[src/rtl/fifo_pkg.sv]
// rtl/fifo_pkg.sv - shared constants and Gray/binary helpers for the async FIFO pointer blocks
//
// Purpose: sizing helpers and Gray <-> binary conversion used by the read-side
// and write-side pointer blocks.
// Contents:
//   FIFO_ADDR_WIDTH / DEPTH / PTR_W : default sizing (ADDR_WIDTH = 4)
//   depth_of(aw), ptr_w_of(aw)      : sizing for a given address width
//   bin2gray(b), gray2bin(g)        : 32-bit wide; narrower values are zero-extended
package fifo_pkg;

  localparam int unsigned FIFO_ADDR_WIDTH = 4;
  localparam int unsigned DEPTH           = 2 ** FIFO_ADDR_WIDTH;
  localparam int unsigned PTR_W           = FIFO_ADDR_WIDTH + 1;

  function automatic int unsigned depth_of(input int unsigned aw);
    return 2 ** aw;
  endfunction

  // One extra pointer bit distinguishes full from empty.
  function automatic int unsigned ptr_w_of(input int unsigned aw);
    return aw + 1;
  endfunction

  function automatic logic [31:0] bin2gray(input logic [31:0] b);
    return b ^ (b >> 1);
  endfunction

  // Zero-extended upper bits leave the result unchanged, so any width up to 32 works.
  function automatic logic [31:0] gray2bin(input logic [31:0] g);
    logic [31:0] b;
    b[31] = g[31];
    for (int i = 30; i >= 0; i--) begin
      b[i] = b[i+1] ^ g[i];
    end
    return b;
  endfunction

endpackage

[src/rtl/gray2bin_n.sv]
// rtl/gray2bin_n.sv - combinational W-bit Gray-to-binary converter
//
// Purpose: binary value of a Gray-coded pointer.
// Ports:
//   gray_i : W-bit Gray code
//   bin_o  : W-bit binary equivalent
module gray2bin_n #(
  parameter int unsigned W = 5
) (
  input  logic [W-1:0] gray_i,
  output logic [W-1:0] bin_o
);

  // Each binary bit is the XOR of all Gray bits at or above it.
  for (genvar i = 0; i < W; i++) begin : g_bit
    assign bin_o[i] = ^gray_i[W-1:i];
  end

endmodule

[src/rtl/rptr_empty_lvl.sv]
// rtl/rptr_empty_lvl.sv - async FIFO read-side pointer, empty, almost-empty, level and underflow
//
// Purpose: read-domain pointer and status block for the asynchronous FIFO.
// Ports:
//   rclk            : read-domain clock
//   rrst_n          : synchronous active-low reset
//   r_inc           : pop request
//   r2q_wptr        : Gray write pointer, already synchronised into rclk
//   r_ae_level      : almost-empty threshold in words
//   r_underflow_clr : clears the sticky underflow flag
//   r_empty         : FIFO empty (registered)
//   r_aempty        : level <= r_ae_level (registered)
//   r_level         : words available, 0..DEPTH (registered)
//   r_underflow     : sticky, set by a pop attempted while empty
//   r_add           : memory read address
//   r_ptr           : Gray read pointer passed to the write domain (registered)
module rptr_empty_lvl
  import fifo_pkg::*;
#(
  parameter int unsigned ADDR_WIDTH = 4,
  parameter int unsigned DATA_WIDTH = 8
) (
  input  logic                  rclk,
  input  logic                  rrst_n,
  input  logic                  r_inc,
  input  logic [ADDR_WIDTH:0]   r2q_wptr,
  input  logic [ADDR_WIDTH:0]   r_ae_level,
  input  logic                  r_underflow_clr,
  output logic                  r_empty,
  output logic                  r_aempty,
  output logic [ADDR_WIDTH:0]   r_level,
  output logic                  r_underflow,
  output logic [ADDR_WIDTH-1:0] r_add,
  output logic [ADDR_WIDTH:0]   r_ptr
);

  localparam int unsigned PW = ptr_w_of(ADDR_WIDTH);

  // DATA_WIDTH only has to be legal; it keeps the parameter list aligned with the FIFO top.
  if (DATA_WIDTH < 1 || ADDR_WIDTH < 1) begin : g_bad_param
    $error("rptr_empty_lvl: ADDR_WIDTH and DATA_WIDTH must be at least 1");
  end

  logic [PW-1:0] rbin_q, rbin_d;
  logic [PW-1:0] rptr_q, rptr_d;
  logic [PW-1:0] level_q, level_d;
  logic          empty_q, empty_d;
  logic          aempty_q, aempty_d;
  logic          uflow_q, uflow_d;
  logic [PW-1:0] wbin;
  logic          pop;

  gray2bin_n #(.W(PW)) u_wptr_g2b (
    .gray_i (r2q_wptr),
    .bin_o  (wbin)
  );

  always_comb begin
    pop      = r_inc & ~empty_q;
    rbin_d   = rbin_q + PW'(pop);
    rptr_d   = PW'(bin2gray(32'(rbin_d)));
    empty_d  = (rptr_d == r2q_wptr);
    // Modulo subtraction keeps the level correct across pointer wrap.
    level_d  = wbin - rbin_d;
    aempty_d = (level_d <= r_ae_level);
    // A pop attempted while empty beats a simultaneous clear.
    uflow_d  = uflow_q;
    if (r_underflow_clr) begin
      uflow_d = 1'b0;
    end
    if (r_inc & empty_q) begin
      uflow_d = 1'b1;
    end
  end

  always_ff @(posedge rclk) begin
    if (!rrst_n) begin
      rbin_q   <= '0;
      rptr_q   <= '0;
      level_q  <= '0;
      empty_q  <= 1'b1;
      aempty_q <= 1'b1;
      uflow_q  <= 1'b0;
    end else begin
      rbin_q   <= rbin_d;
      rptr_q   <= rptr_d;
      level_q  <= level_d;
      empty_q  <= empty_d;
      aempty_q <= aempty_d;
      uflow_q  <= uflow_d;
    end
  end

  assign r_add       = rbin_q[ADDR_WIDTH-1:0];
  assign r_ptr       = rptr_q;
  assign r_level     = level_q;
  assign r_empty     = empty_q;
  assign r_aempty    = aempty_q;
  assign r_underflow = uflow_q;

endmodule

[config.mk]
export PLATFORM = asap7
export DESIGN_NAME = rptr_empty_lvl
export DESIGN_NICKNAME = d
export VERILOG_FILES = /design/src/rtl/fifo_pkg.sv /design/src/rtl/gray2bin_n.sv /design/src/rtl/rptr_empty_lvl.sv
export SDC_FILE = /design/constraint.sdc
export NUM_CORES = 1
export LEC_CHECK = 0
export BUFFER_PORTS_ARGS = -buffer_cell BUFx2_ASAP7_75t_R
export CAP_MARGIN = 0
export CELL_PAD_IN_SITES_DETAIL_PLACEMENT = 0
export CELL_PAD_IN_SITES_GLOBAL_PLACEMENT = 1
export CORE_ASPECT_RATIO = 1.75
export CORE_MARGIN = 1
export CORE_UTILIZATION = 30
export CORNER = TC
export DETAILED_ROUTE_END_ITERATION = 8
export PLACE_DENSITY = 0.74
export SETUP_SLACK_MARGIN = 50.0
export SYNTH_ARGS = -nofsm -noshare
export SYNTH_HDL_FRONTEND = slang
export SYNTH_SLANG_ARGS = --single-unit
[constraint.sdc]
# times in ps, capacitances in fF
create_clock -name rclk -period 465 [get_ports rclk]
set_clock_uncertainty 5 [all_clocks]
set_input_delay 46.5 -clock rclk [delete_from_list [all_inputs] [get_ports rclk]]
set_output_delay 46.5 -clock rclk [all_outputs]
set_load 2 [all_outputs]
==> results.py <==
metrics = {
    "sta": {
        "max_clock_freq_mhz": 2260,
        "finalCritPeriodShare_pct": 95.2,
        "grt_setup_unrepaired": "true",
        "finalWorstSetupSlack_ps": 22.4,
        "tightest_slew_ps": 118,
        "hold_viol_final": 0,
        "min_period_ps": 443,
        "relSlewSlack_pct": 63.0,
        "drv_slew": 0,
        "setup_viol": 0,
    },
    "placement": {
        "placed_area_um2": 21.9,
        "place_congestion": 0.501,
        "post-place-ws_ps": -29.1,
        "io_buffers": 30,
        "hpwlAfterDp_um": 303,
        "dp_cells": 242,
    },
    "final_layout": {
        "drive_gt1_share_pct": 58.3,
        "finalInstanceArea_um2": 22.9,
        "diodes": 0,
        "nets": 197,
        "areaGrowthSynthToFinish_pct": 38.7,
        "finalNonFillerCells": 252,
    },
    "yosys": {
        "ys_warn_count": 1,
        "synthesis.area_um2": 16.5,
        "synthTopCellsByArea": "DFFHQNx1 (30%), XNOR2x2 (15%), INVx1 (6.1%), OA21x2 (5.0%), AND2x2 (4.2%)",
        "synthCells": 127,
        "synth_adder_area_share_pct": 2.48,
        "avgSynthCellArea_um2": 0.130,
        "synth_cell_types": 34,
        "synthMostInstantiatedCell": "INVx1",
        "synth_common_cells": "INVx1 (23), DFFHQNx1 (17), XNOR2x2 (15), AND2x2 (8), OA21x2 (8)",
        "syn-num-nets": 143,
        "synth_top_area_cell": "DFFHQNx1",
        "synth_comb_area_leader": "simple AND/OR/NAND/NOR gates",
        "synth_top_area_share_pct": 30.1,
        "synth-compound-area-share_pct": 18.3,
        "synth_seq_cells": 17,
        "synth_top_flop_cell": "DFFHQNx1",
        "ys_seq_area_share_pct": 30.1,
        "synth_simple_gate_area_share_pct": 22.6,
        "async_flop_share_pct": 0,
        "synthXorXnorAreaFrac_pct": 18.7,
    },
    "drt": {
        "drt_pass1_iterations": 2,
        "wl_per_cell_um": 1.36,
        "drt_wl_total_um": 343,
        "drt_iter0_drc": 9,
        "via_per_inst": 4.98,
        "vias": 1254,
        "drc": 0,
        "drtAntennaViolNets": 0,
    },
    "clocking": {
        "cts_buffers": 3,
        "cts_sinks": 17,
        "clk_latency_ps": 45,
        "cts_buffer_depth": 2,
        "post_cts_resized": 0,
        "cts_hold_buffers": 0,
        "htree_num_levels": 1,
        "clockRootBuffer": "BUFx2",
        "clk_pin_slew_ps": 32,
        "cts_tree": "built",
    },
    "floorplan": {
        "io_pins": 31,
        "core_area_um2": 54.1,
        "initial_core_util_pct": 30.5,
        "die_w_um": 7.60,
        "dieArea_um2": 89.8,
        "die_h_um": 11.8,
        "rows": 36,
    },
    "critical_path": {
        "startpoint": "r_empty",
        "cp_cell_sequence": "NAND2x2, OR2x2, XNOR2x2, FAx1, INVx1, FAx1, XOR2x2, OR4x2, BUFx3, AO32x1, OR4x1, OA31x2",
        "endpoint_kind": "register",
        "max_stage_delay_ps": 66,
        "r2r-start": "r_empty",
        "crit_top_cell": "FAx1",
        "cp.depth": 12,
        "crit_slowest_cell": "DFFHQNx1",
        "path_max_fanout": 4,
        "cp-start-kind": "register",
        "cp.required_ps": 504,
        "arrival_ps": 482,
        "critical_path_class": "reg -> reg",
        "path_buf_inv": 2,
        "cp_top_family": "simple AND/OR/NAND/NOR gates",
        "reg2reg_depth": 12,
    },
    "power": {
        "switching_share_pct": 29.6,
        "finalPower_mw": 0.141,
        "p_per_area_nw_per_um2": 6170,
        "leakagePower_nw": 19.7,
        "clockPowerShare_pct": 21.2,
        "internal-power_mw": 0.0993,
        "combPwrFrac_pct": 43.4,
        "netSwitchingPower_mw": 0.0418,
        "peakVddDrop_uv": 2750,
        "power_frac_seq_pct": 35.4,
    },
    "min_path": {
        "hp-class": "in -> reg",
        "min_from": "r_ae_level[4]",
        "whs_path_depth": 2,
    },
    "grt": {
        "grt_max_degree": 13,
        "grt_pass1_vias": 1330,
        "grt_overflow": 0,
        "grt_usage_pct": 4.90,
        "grt_first_pass_wirelength_um": 558,
    },
    "run": {
        "cap_violations": 0,
    },
    "status": {
        "status": "completed",
    },
}
## state kept, by name, indices dropped and copies added (netlist names)
register,cells
r_empty,1
r_aempty,1
r_level,5
r_underflow,1
rbin_q,5
r_ptr,4
## worst reg2reg max path, stage by stage (launching register included)
cell      delay [ps]
DFFHQNx1          66
NAND2x2           23
OR2x2             27
XNOR2x2           39
FAx1              23
INVx1             20
FAx1              37
XOR2x2            35
OR4x2             45
BUFx3             23
AO32x1            31
OR4x1             40
OA31x2            28
## through the flow
stage | setup TNS (ps) | util [%] | hold WS (ps)
floorplan | -11.6 | - | 43.4
global placement | -21.4 | 40.6 | 71.8
detailed placement | -29.1 | 40.6 | 71.8
CTS | 0 | 42.3 | 17.6
global route | 0 | 42.3 | 17.1
finish | 0 | 42.3 | 17.6
## power by group through the flow
stage | registers [mW] | logic [mW] | clock network [mW]
floorplan | 0.0519 | 0.0399 | 0
global placement | 0.0518 | 0.0576 | 0
detailed placement | 0.0519 | 0.0585 | 0
CTS | 0.0500 | 0.0615 | 0.0303
global route | 0.0502 | 0.0639 | 0.0315
finish | 0.0499 | 0.0613 | 0.0299
## layer usage
layer,GRT usage (%),wire length (µm),vias to the layer above
M1,-,-,516
M2,6.86,91,645
M3,12.2,194,62
M4,0.778,20,31
M5,3.73,36,0
M6,0,0,0
M7,0,0,-
## kinds of logic (layout without fill, tap and decap cells)
group / count (synthesis) / in the layout
DFF: 17 / 17
xor gates and xnor gates: 19 / 19
buffers and inverters: 26 / 79
and+or+nand+nor: 39 / 39
adders and majority gates: 2 / 2
AOI/OAI and AO/OA: 24 / 24
## placed cells by master, fill, tap and decap left out, drive strengths merged, types with 2 or more instances in the layout
cell and count:
NOR2 7, OA21 8, FA 2, AND3 3
OR3 6, OR2 5, AOI21 2, INV 24
OA31 2, OA211 2, XNOR2 16, NAND2 2
DFFHQN 17, AO21 2, XOR2 3, OR4 6
AND2 8, BUF 55, AO32 3
## path summary, 6_finish.rpt
path                               endpoint  slack [ps]
worst max-delay path               r_aempty          22
worst min-delay path               r_aempty          18
worst max register to register     r_aempty          22
worst min register to register  r_underflow          76
## area by class of cell
cell class	count	area, µm²
Sequential cell	17	4.96
Clock buffer	4	0.423
Fill cell	286	31.2
Multi-Input combinational cell	84	10.3
Tap cell	72	2.10
Timing Repair Buffer	51	4.02
Inverter	24	1.08
## repair_timing
action / CTS / global route
endpoints found under the setup margin: 1 / 1
pin swaps: 12 / 1
setup buffers: 6 / 0
Power figures use the tool's default switching activity.
